## src/rtl/im_fetch_ctrl.sv

```systemverilog
// im_fetch_ctrl: instruction fetch sequencer with pair select, RVC classification and valid/ready output.
// Optional SKIP_ZERO_EN: all-zero words are skipped instead of presented.
module im_fetch_ctrl #(
  parameter int ADDR_W = 6,
  parameter int END_PC = 63
) (
  input  logic              clk,
  input  logic              reset,
  input  logic              start,
  output logic [ADDR_W-2:0] im_sel,
  input  logic [63:0]       im_ir,
  output logic              instr_valid,
  input  logic              instr_ready,
  output logic [31:0]       instr,
  output logic [ADDR_W-1:0] instr_pc,
  output logic              instr_is_c,
  input  logic              redirect_valid,
  input  logic [ADDR_W-1:0] redirect_pc,
  output logic              busy,
  output logic              done
);
  typedef enum logic [1:0] {IDLE, RUN, DRAIN, HALT} state_t;
  localparam logic [ADDR_W:0] END_W = (ADDR_W+1)'(END_PC);
  state_t state, state_n;
  logic [ADDR_W:0] pc, pc_n;
  logic first, first_n, valid_n, is_c_n;
  logic [31:0] instr_n, word;
  logic [ADDR_W-1:0] ipc_n;
  logic word_c, slot_free, at_end, skip, redirect_hi;
  assign im_sel = pc[ADDR_W-1:1];
  assign word = pc[0] ? im_ir[31:0] : im_ir[63:32];
  assign word_c = word[1:0] != 2'b11;
  assign slot_free = !instr_valid || instr_ready;
  assign at_end = pc == END_W;
  assign redirect_hi = {1'b0, redirect_pc} > END_W;
  assign busy = state == RUN || state == DRAIN;
  assign done = state == HALT;
`ifdef SKIP_ZERO_EN
  assign skip = word == 32'h0;
`else
  assign skip = 1'b0;
`endif
  // The first RUN cycle after start only primes the pipeline; skips may still advance pc there.
  always_comb begin
    state_n = state;
    pc_n = pc;
    first_n = first;
    valid_n = instr_valid;
    instr_n = instr;
    ipc_n = instr_pc;
    is_c_n = instr_is_c;
    if (redirect_valid && state != IDLE) begin
      valid_n = 1'b0;
      first_n = 1'b0;
      pc_n = {1'b0, redirect_pc};
      state_n = redirect_hi ? HALT : RUN;
    end else if (state == IDLE || state == HALT) begin
      if (start) begin
        state_n = RUN;
        pc_n = '0;
        first_n = 1'b1;
      end
    end else if (state == DRAIN) begin
      if (slot_free) begin
        valid_n = 1'b0;
        state_n = HALT;
      end
    end else if (skip) begin
      pc_n = pc + 1'b1;
      first_n = 1'b0;
      valid_n = instr_valid && !instr_ready;
      state_n = at_end ? DRAIN : RUN;
    end else if (first) begin
      first_n = 1'b0;
    end else if (slot_free) begin
      valid_n = 1'b1;
      instr_n = word_c ? {16'h0, word[15:0]} : word;
      is_c_n = word_c;
      ipc_n = pc[ADDR_W-1:0];
      pc_n = pc + 1'b1;
      state_n = at_end ? DRAIN : RUN;
    end
  end
  always_ff @(posedge clk or negedge reset) begin
    if (!reset) begin
      state <= IDLE;
      pc <= '0;
      first <= 1'b0;
      instr_valid <= 1'b0;
      instr <= '0;
      instr_pc <= '0;
      instr_is_c <= 1'b0;
    end else begin
      state <= state_n;
      pc <= pc_n;
      first <= first_n;
      instr_valid <= valid_n;
      instr <= instr_n;
      instr_pc <= ipc_n;
      instr_is_c <= is_c_n;
    end
  end
endmodule

```

## config.mk

```make
export PLATFORM = ihp-sg13g2
export DESIGN_NAME = im_fetch_ctrl
export DESIGN_NICKNAME = d
export VERILOG_FILES = /design/src/rtl/im_fetch_ctrl.sv
export SDC_FILE = /design/constraint.sdc
export NUM_CORES = 1
export LEC_CHECK = 0
export BUFFER_PORTS_ARGS = -buffer_cell sg13g2_buf_2
export CORE_MARGIN = 30
export CORE_UTILIZATION = 49
export DETAILED_ROUTE_END_ITERATION = 8
export PLACE_DENSITY = 0.92
export SLEW_MARGIN = 20
export SYNTH_ARGS = -nofsm -noshare
export SYNTH_HDL_FRONTEND = slang
export SYNTH_SLANG_ARGS = --single-unit
```

## constraint.sdc

```tcl
create_clock -name clk -period 1.5 [get_ports clk]
set_clock_uncertainty 0.05 [all_clocks]
set_input_delay 0.3 -clock clk [delete_from_list [all_inputs] [get_ports clk]]
set_output_delay 0.3 -clock clk [all_outputs]
set_load 0.02 [all_outputs]
```

# == Word level (Yosys, flattened, before mapping) ==
# Cells that the tools add are included.
# totals
reg_bits,50
latchBits,0
ramBits,0
rom_bits,0
output_inout_bits,47
word_cells,63
mem_count,0
# op_classes
n_addsub,1
n_mul,0
div_mod_pow,0
magnitude_cmp,0
eq_ne,11
n_shift,0
muxes,26
bitwise,4
n_reduce_logical,14
# ops
op,count
$mux W32,2
$mux W7,6
$mux W2,8
$mux W1,10
$ne A3 B1 Y1 const B,3
$add A7 B1 Y7 const B,1
$eq A7 B6 Y1 const B,1
$reduce_and A3 Y1,2
$reduce_and A5 Y1,1
$eq A2 B2 Y1 const B,2
$ne A2 B2 Y1 const B,2
$ne A4 B1 Y1 const B,1
$not A1 Y1,4
$reduce_and A4 Y1,1
$reduce_bool A2 Y1,2
$logic_or A1 B1 Y1,3
$ne A3 B3 Y1 const B,1
$reduce_bool A3 Y1,1
$eq A2 B1 Y1 const B,1
$logic_not A2 Y1,1
$reduce_and A2 Y1,1
$logic_and A1 B1 Y1,1
$logic_not A1 Y1,1

# == Logic depth before layout (Yosys ltp) ==
# Gate-level depths: netlist of run 1.
# logic_depth
ltp_word,7
depth_mapped,7

# == Worst setup path after synthesis of run 1 ==
# No wires, ideal clock.
# synth_timing
kind,input -> register
from,in redirect_valid
to,reg pc[1]
t_arrival_ps,942
t_required_ps,1327
path_slack_ps,384
cell_stages,7
path_buffers,2
cell_sequence,buf_2 -> inv_2 -> a221oi_1 -> o21ai_1 -> buf_2 -> o21ai_1 -> o21ai_1
# synth_via
elab_chain_cells,3
word_cells_on_any_way,7
# synth_lines
element,line,text
from (decl),17,"input logic redirect_valid,"
$logic_and A1 B1 Y1 *,52,if (redirect_valid && state != IDLE) begin
"$ne A3 B1 Y1 (no line), or another cell as far along",-,
$reduce_and A4 Y1 (no line),-,
to (signal assigned),95,pc <= pc_n;
to (decl),25,"logic [ADDR_W:0] pc, pc_n;"
# Every way passes the cells marked *; elsewhere a longest branch is shown, timed or not.
# A chain may end at the register's enable or synchronous reset.

# == Final worst setup path of run 1 ==
# layout_timing
from,reg state[0]
to,out busy
# layout_via
elab_chain_cells,2
word_cells_on_any_way,3
# layout_lines
element,line,text
from (decl),24,"state_t state, state_n;"
from (signal assigned),94,state <= state_n;
$eq A2 B1 Y1 or $eq A2 B2 Y1 (tied branches),36,assign busy = state == RUN || state == DRAIN;
$logic_or A1 B1 Y1 *,36,
to (decl),19,"output logic busy,"
# Marked as above.

==> reports/metrics.cfg, run 1 <==
[setup_path]
crit_end = busy
cp_num_cells = 3
crit_chain = buf_1, xor2_1, buf_2
r2r_end = instr[18]
critical_path.top_delay_family = buffers and inverters
cp_num_buf_inv = 2
regToRegStartpoint = state[1]
cp.arrival_ps = 990
critical-path-max-stage-delay_ps = 220
cp-start-kind = register
cp.required_ps = 1150
r2r_slack_ps = 200
crit_start = state[0]
end_kind = output pin
worstSetupPathType = reg2out
cpMaxStageDelayCell = dfrbpq_1
rr_worst_depth = 6
path_max_fanout = 8

[synth]
ys_ff_latch = 50
postSynthAreaPerCell_sq_um = 16.0
synth_fp_nets = 364
synth_area_leaders = dfrbpq_1 (53%), o21ai_1 (9.4%), a21oi_1 (7.4%)
yosys.area.top_type = dfrbpq_1
synth-seq-area-share_pct = 52.8
ys_warn_count = 1
synth_top_area_share_pct = 52.8
synthCells = 289
synthesis.area_sq_um = 4640
synth.distinct_cells = 27

[floorplan]
die_area_sq_um = 24700
die_w_um = 157
core-area_sq_um = 9160
num_rows = 25
initial_utilization_pct = 50.6
fp.dieH_um = 157
pin_count = 122
well_tap_count = 0

[run]
maxCapViolCount = 0

[placed_design]
post-dp-hpwl_mm = 10.9
port-buffer-count = 121
place_congestion = 0.565

[cells_and_area]
utilization_pct = 65.0
multi_input_area_sq_um = 1940
fin_nets = 510
syn2layout_area_growth_pct = 28.4
layout-drive-gt1-share_pct = 31.2
n_antenna_cell = 0
fillCellCount = 473
regArea_sq_um = 2450

[clock_network]
postCtsSetupRepairBufs = 0
cts_max_level = 3
cts_resized = 0
clockRootBuffer = buf_4
cts_buffer_depth = 2
cts_sinks = 50
clkTransAtPathRegs_ps = 50
cts_tree = done
ctsHoldBuffers = 0
insertion_delay_ps = 230
cts-buffers-inserted = 9

[routing]
drtAntennaViolNets = 0
drt_wl_total_mm = 12.6
vias = 2519
dr.pass1.iters = 4
drt_iter0_markers = 172
route.detailed.drc = 0
vias_per_cell = 5.74
wl_per_cell_um = 28.8

[global_routing]
grt_antenna_before_repair = 0
grt_pass1_vias = 2491
grt_max_degree = 9
grt.overflow.total = 0
grt_use_total_pct = 6.75
grt_pass1_wl_mm = 18.1

[power]
p_per_area_nw_per_um2 = 542
vdd_drop_max_mv = 4.63
p_leak_nw = 237

[sta]
period_share_pct = 89.3
drv_fanout = 0
setup-tns-final_ps = 0
maxSlewViolCount = 0
max_freq_mhz = 747
slew_headroom_pct = 90.6
rsz0062_at_grt = no
finalSetupViolCount = 0
hold_viol = 0
fin_crit_ps = 1340
tightest_slew_ps = 236

[min_path]
worstHoldPathType = in2reg

[status]
status = finished clean

-- report_power, final --
group          switching [W]  internal [W]
registers          0.0000769       0.00201
clock network       0.000287      0.000233
logic               0.000357      0.000262
total               0.000720       0.00251
-- layer usage --
layer	GRT usage [%]	part of all wire (%)	up-vias	wire, um
Metal5	0	0	-	0
Metal4	0.130	3.6	0	458
Metal3	9.33	40	85	5030
Metal2	18.6	57	1115	7150
Metal1	-	-	1319	-
-- logic make-up after synthesis --
kind of cell	synth area share [%]
AOI/OAI and AO/OA	18.9
xor gates and xnor gates	0.313
buffers and inverters	5.28
DFF	52.8
muxes	2.74
and+or+nand+nor	20.0
-- worst reg2reg max path, stage delays in order (launching register included) --
cell and delay (ps):
dfrbpq_1 240, nand2b_2 160, nor3_2 170, and2_2 170, nand2b_2 110, buf_1 150, o21ai_1 120
-- cells in the mapped netlist --
cell type / count
nand2b_1: 1
o21ai_1: 48
a21oi_1: 38
buf_2: 9
buf_4: 2
or2_1: 1
nor3_2: 1
a221oi_1: 2
nor3_1: 3
nor2b_1: 37
nor4_1: 1
dfrbpq_1: 50
buf_1: 12
nor2_1: 9
nand2b_2: 2
nand2_1: 41
inv_1: 3
nand3_1: 4
xor2_1: 1
inv_2: 1
buf_8: 1
a22oi_1: 6
nand4_1: 1
and2_2: 1
and4_1: 1
and2_1: 6
mux2_1: 7
-- worst min path at each step --
stage | slack [ps] | cells past startpoint | to | start
after floorplan | 220 | 2 | pc[6] | pc[6]
after global placement | 220 | 2 | instr[31] | instr[31]
after detailed placement | 220 | 2 | instr[24] | instr[24]
after CTS | 190 | 2 | state[1] | redirect_valid
after global routing | 200 | 2 | state[1] | redirect_valid
final | 200 | 2 | state[1] | redirect_valid
-- state kept, by name, indices dropped and copies added, names as in the netlist --
signal and count:
instr_pc 6, instr 32, instr_is_c 1, state 2
pc 7, instr_valid 1, first 1
-- through the flow --
| stage | power, W | area (sq um) | worst slack [ps] | std cells | hold WS (ps) |
|---|---|---|---|---|---|
| 4_1_cts | 0.00326 | 5960 | 168 | 439 | 193 |
| 3_5_place_dp | 0.00275 | 5790 | 143 | 424 | 225 |
| 5_1_grt | 0.00337 | 5960 | 93.5 | 439 | 200 |
| 3_3_place_gp | 0.00272 | 5790 | 198 | 424 | 220 |
| 2_1_floorplan | 0.00243 | 4640 | 384 | 289 | 220 |
| 6_report | 0.00323 | 5960 | 161 | 439 | 202 |
-- cell usage in the layout (no fill, tap or decap), drive strengths merged, types with 2 or more instances in the layout --
cell    count
buf       168
dfrbpq     50
o21ai      48
nand2      41
a21oi      38
nor2b      37
inv        10
nor2        9
mux2        7
and2        7
a22oi       6
nand3       4
nor3        4
nand2b      3
a221oi      2
-- area by class of cell --
type | instances | area share (%)
inverter | 4 | 0.396
timing repair buffer | 159 | 23.1
sequential | 50 | 41.1
clock buffer | 9 | 2.19
clock inverter | 6 | 0.548
multi-input combinational | 211 | 32.6
Power figures use the tool's default switching activity.
==> inputs of run 2 (changes only) <==
- clock period: 1.5 -> 1.6 ns (I/O delays scaled with it)
==> reports/metrics.cfg, run 2 (synthesized netlist as in run 1, its figures left out) <==
[power]
p_leak_nw = 240
vdd_drop_max_mv = 5.17
power_w = 0.00303
p_per_area_nw_per_um2 = 508

[floorplan]
num_rows = 25
pin_count = 122
die_area_sq_um = 24700
well_tap_count = 0
fp.dieH_um = 157
die_w_um = 157
core-area_sq_um = 9160
initial_utilization_pct = 50.6

[sta]
slew_headroom_pct = 89.7
rsz0062_at_grt = no
hold_viol = 0
fin_crit_ps = 1350
drv_fanout = 0
layout_setup_ws_ps = 246
setup-tns-final_ps = 0
period_share_pct = 84.6
finalSetupViolCount = 0
max_freq_mhz = 738
maxSlewViolCount = 0
tightest_slew_ps = 258

[global_routing]
grt_antenna_before_repair = 0
grt_pass1_wl_mm = 17.8
grt_use_total_pct = 6.70
grt_pass1_vias = 2521
grt_max_degree = 9
grt.overflow.total = 0

[cells_and_area]
syn2layout_area_growth_pct = 28.6
layout-drive-gt1-share_pct = 32.7
finalNonFillerCells = 437
final_common_cell = buf_2
fillCellCount = 470
utilization_pct = 65.1
n_antenna_cell = 0
largest_reg_flops = 32
final_cell_mix = buf_2 (127), dfrbpq_1 (50), o21ai_1 (48)
reg_top3 = instr x32, pc x7, instr_pc x6
fin_nets = 508
top_register = instr

[setup_path]
path_max_fanout = 8
end_kind = register
regToRegStartpoint = state[1]
cp.required_ps = 1660
r2r_slack_ps = 250
worstSetupPathType = reg2reg
cp-start-kind = register
crit_start = state[1]
cp.arrival_ps = 1420
r2r_end = instr_pc[4]
crit_end = instr_pc[4]
rr_worst_depth = 6

[status]
status = finished clean

[routing]
wl_metal3_mm = 5.03
vias = 2466
vias_per_cell = 5.64
wl_per_cell_um = 28.1
drtAntennaViolNets = 0
dr.pass1.iters = 4
metal4_length_um = 389
route.detailed.drc = 0
drt_iter0_markers = 181
wl_metal2_mm = 6.84
drt_wl_total_mm = 12.3

[min_path]
worstHoldPathType = in2reg

[clock_network]
cts-buffers-inserted = 9
clockRootBuffer = buf_4
cts_resized = 0
ctsHoldBuffers = 0
cts_buffer_depth = 2
cts_max_level = 3
insertion_delay_ps = 230
postCtsSetupRepairBufs = 0
cts_tree = done
cts_sinks = 50
clkTransAtPathRegs_ps = 50

[placed_design]
pre_cts_ws_ps = 159
placed_cells = 422
post-dp-hpwl_mm = 10.6
place_congestion = 0.566
port-buffer-count = 121

[run]
maxCapViolCount = 0

[run 2: changes by cell type in the layout (fill, tap and decap cells not counted), sizes merged]
cell / before / now
buf: 168 / 166
[run 2: final cells by class]
class	count	area, sq um	share of cell area (%)
Clock inverter	6	32.7	0.548
Inverter	4	23.6	0.395
Sequential cell	50	2450	41.1
Multi-Input combinational cell	211	1940	32.6
Clock buffer	9	131	2.19
Timing Repair Buffer	157	1380	23.2
[run 2: power breakdown]
| group | total [W] | switching (W) | internal [W] |
|---|---|---|---|
| logic | 0.000583 | 0.000335 | 0.000249 |
| registers | 0.00196 | 0.0000716 | 0.00189 |
| clock network | 0.000485 | 0.000267 | 0.000218 |
[run 2: worst min-delay path by stage]
stage | to | slack [ps] | startpoint | depth (start not counted)
3_5_place_dp | instr[17] | 230 | instr[17] | 2
3_3_place_gp | instr[18] | 220 | instr[18] | 2
6_report | state[1] | 210 | redirect_valid | 2
5_1_grt | state[1] | 210 | redirect_valid | 2
2_1_floorplan | pc[6] | 220 | pc[6] | 2
4_1_cts | state[1] | 200 | redirect_valid | 2
[run 2: layer usage]
layer	up-vias	track usage (%)	part of all wire, %
Metal4	0	0	3.2
Metal3	77	9.80	41
Metal2	1078	17.9	56
Metal1	1311	-	-
Metal5	-	0	0
[run 2: metrics by stage]
stage          area (sq um)  hold WS, ps
3_3_place_gp           5800          222
2_1_floorplan          4640          220
4_1_cts                5960          205
3_5_place_dp           5800          227
6_report               5960          210
5_1_grt                5960          210
[run 2: worst max-delay path, cell delays in order (launching register included)]
cell and delay (ps):
dfrbpq_1 230, nand2b_2 150, nor3_2 170, nand2_1 260
buf_2 150, buf_4 90, mux2_1 130
==> inputs of run 3 (changes only) <==
- CORE_UTILIZATION: 49 -> 44
- PLACE_DENSITY: 0.92 -> 0.87
- clock period: 1.6 -> 1.1 ns (I/O delays scaled with it)
==> reports/metrics.cfg, run 3 (synthesized netlist as in run 1, its figures left out) <==
[cells_and_area]
finalNonFillerCells = 463
largest_reg_flops = 32
fin_nets = 534
final_cell_mix = buf_2 (129), o21ai_1 (48), dfrbpq_1 (47)
top_register = instr
reg_top3 = instr x32, pc x7, instr_pc x6
fillCellCount = 553
n_antenna_cell = 0
multi_input_area_sq_um = 1980
final_common_cell = buf_2
layout-drive-gt1-share_pct = 37.1
syn2layout_area_growth_pct = 40.7
regArea_sq_um = 2450

[clock_network]
ctsHoldBuffers = 0
cts_sinks = 50
insertion_delay_ps = 230
cts-buffers-inserted = 9
clkTransAtPathRegs_ps = 50
cts_max_level = 3
cts_buffer_depth = 2
cts_tree = done
clockRootBuffer = buf_4

[placed_design]
port-buffer-count = 121
place_congestion = 0.566
post-dp-hpwl_mm = 10.9
placed_cells = 433

[setup_path]
worstSetupPathType = reg2out
regToRegStartpoint = state[1]
cp.arrival_ps = 870
cp.required_ps = 830
end_kind = output pin
rr_worst_depth = 6
path_max_fanout = 8
crit_start = state[1]
cp-start-kind = register

[floorplan]
fp.dieH_um = 163
num_rows = 27
die_area_sq_um = 26500
core-area_sq_um = 10400
pin_count = 122
well_tap_count = 0
die_w_um = 163
initial_utilization_pct = 44.4

[global_routing]
grt_max_degree = 9
grt.overflow.total = 0
grt_pass1_wl_mm = 18.6
grt_antenna_before_repair = 0
grt_pass1_vias = 2524
grt_use_total_pct = 6.46

[status]
status = finished, violations left
violations = setup timing

[sta]
fin_crit_ps = 1140
max_freq_mhz = 877
period_share_pct = 104
finalSetupViolCount = 14
tightest_slew_ps = 227
drv_fanout = 0
maxSlewViolCount = 0
slew_headroom_pct = 90.9
rsz0062_at_grt = yes
hold_viol = 0
layout_setup_ws_ps = -40.7
hold_slack_ps = 145

[routing]
wl_per_cell_um = 28.3
metal4_length_um = 263
vias_per_cell = 5.66
drt_wl_total_mm = 13.1
drtAntennaViolNets = 0
wl_metal2_mm = 7.48
route.detailed.drc = 0
vias = 2621
wl_metal3_mm = 5.35
dr.pass1.iters = 4
drt_iter0_markers = 231

[run]
maxCapViolCount = 0

[min_path]
min_from = redirect_pc[5]
whs_path_depth = 3
worstHoldPathType = in2reg

[power]
vdd_drop_max_mv = 11.9
p_leak_nw = 291
p_per_area_nw_per_um2 = 692

[run 3: cell type report]
class,count,share of cell area (%)
inverters,4,0.362
clock buffers,9,2.00
multi-input cells,211,30.3
clock inverters,6,0.501
flip-flops and latches,50,37.6
repair buffers,183,29.2
[run 3: timing repair]
item | in CTS | in global routing
setup buffers | 11 | 5
gates resized for setup | 16 | 18
pin swaps | 6 | 23
endpoints found under the setup margin | 36 | 32
[run 3: worst max-delay path: stages (launching register included)]
cell and delay (ps):
dfrbpq_2 220, buf_4 120, xor2_1 160, buf_2 140
[run 3: path summary, 6_finish.rpt]
kind | to | slack [ps]
min in group asynchronous | instr[29] | 200
setup / recovery | busy | -40
hold / removal | pc[5] | 150
setup reg to reg | instr[16] | -30
max in group asynchronous | instr[7] | 510
hold reg to reg | instr[10] | 240
[run 3: metal layers]
metal	global-route usage [%]	share of wire (%)
Metal5	0	0
Metal4	0	2.0
Metal3	9.44	41
Metal2	17.3	57
[run 3: metrics by stage]
step / instance area [sq um] / utilization, % / setup TNS [ps] / setup slack, ps / power (W)
final: 6520 / 62.5 / -263 / -40.7 / 0.00451
after global routing: 6520 / 62.5 / -1590 / -89.5 / 0.00470
after CTS: 6300 / 60.4 / -6.07 / -6.07 / 0.00450
after detailed placement: 5990 / 57.4 / -2290 / -208 / 0.00378
after global placement: 5980 / 57.3 / -34.4 / -8.65 / 0.00375
after floorplan: 4640 / - / 0 / 7.08 / 0.00332
[run 3: report_power, final]
part           switching [W]  internal, W
Combinational       0.000527     0.000433
Sequential         0.0000862      0.00275
Clock               0.000400     0.000318
Total                0.00101      0.00350
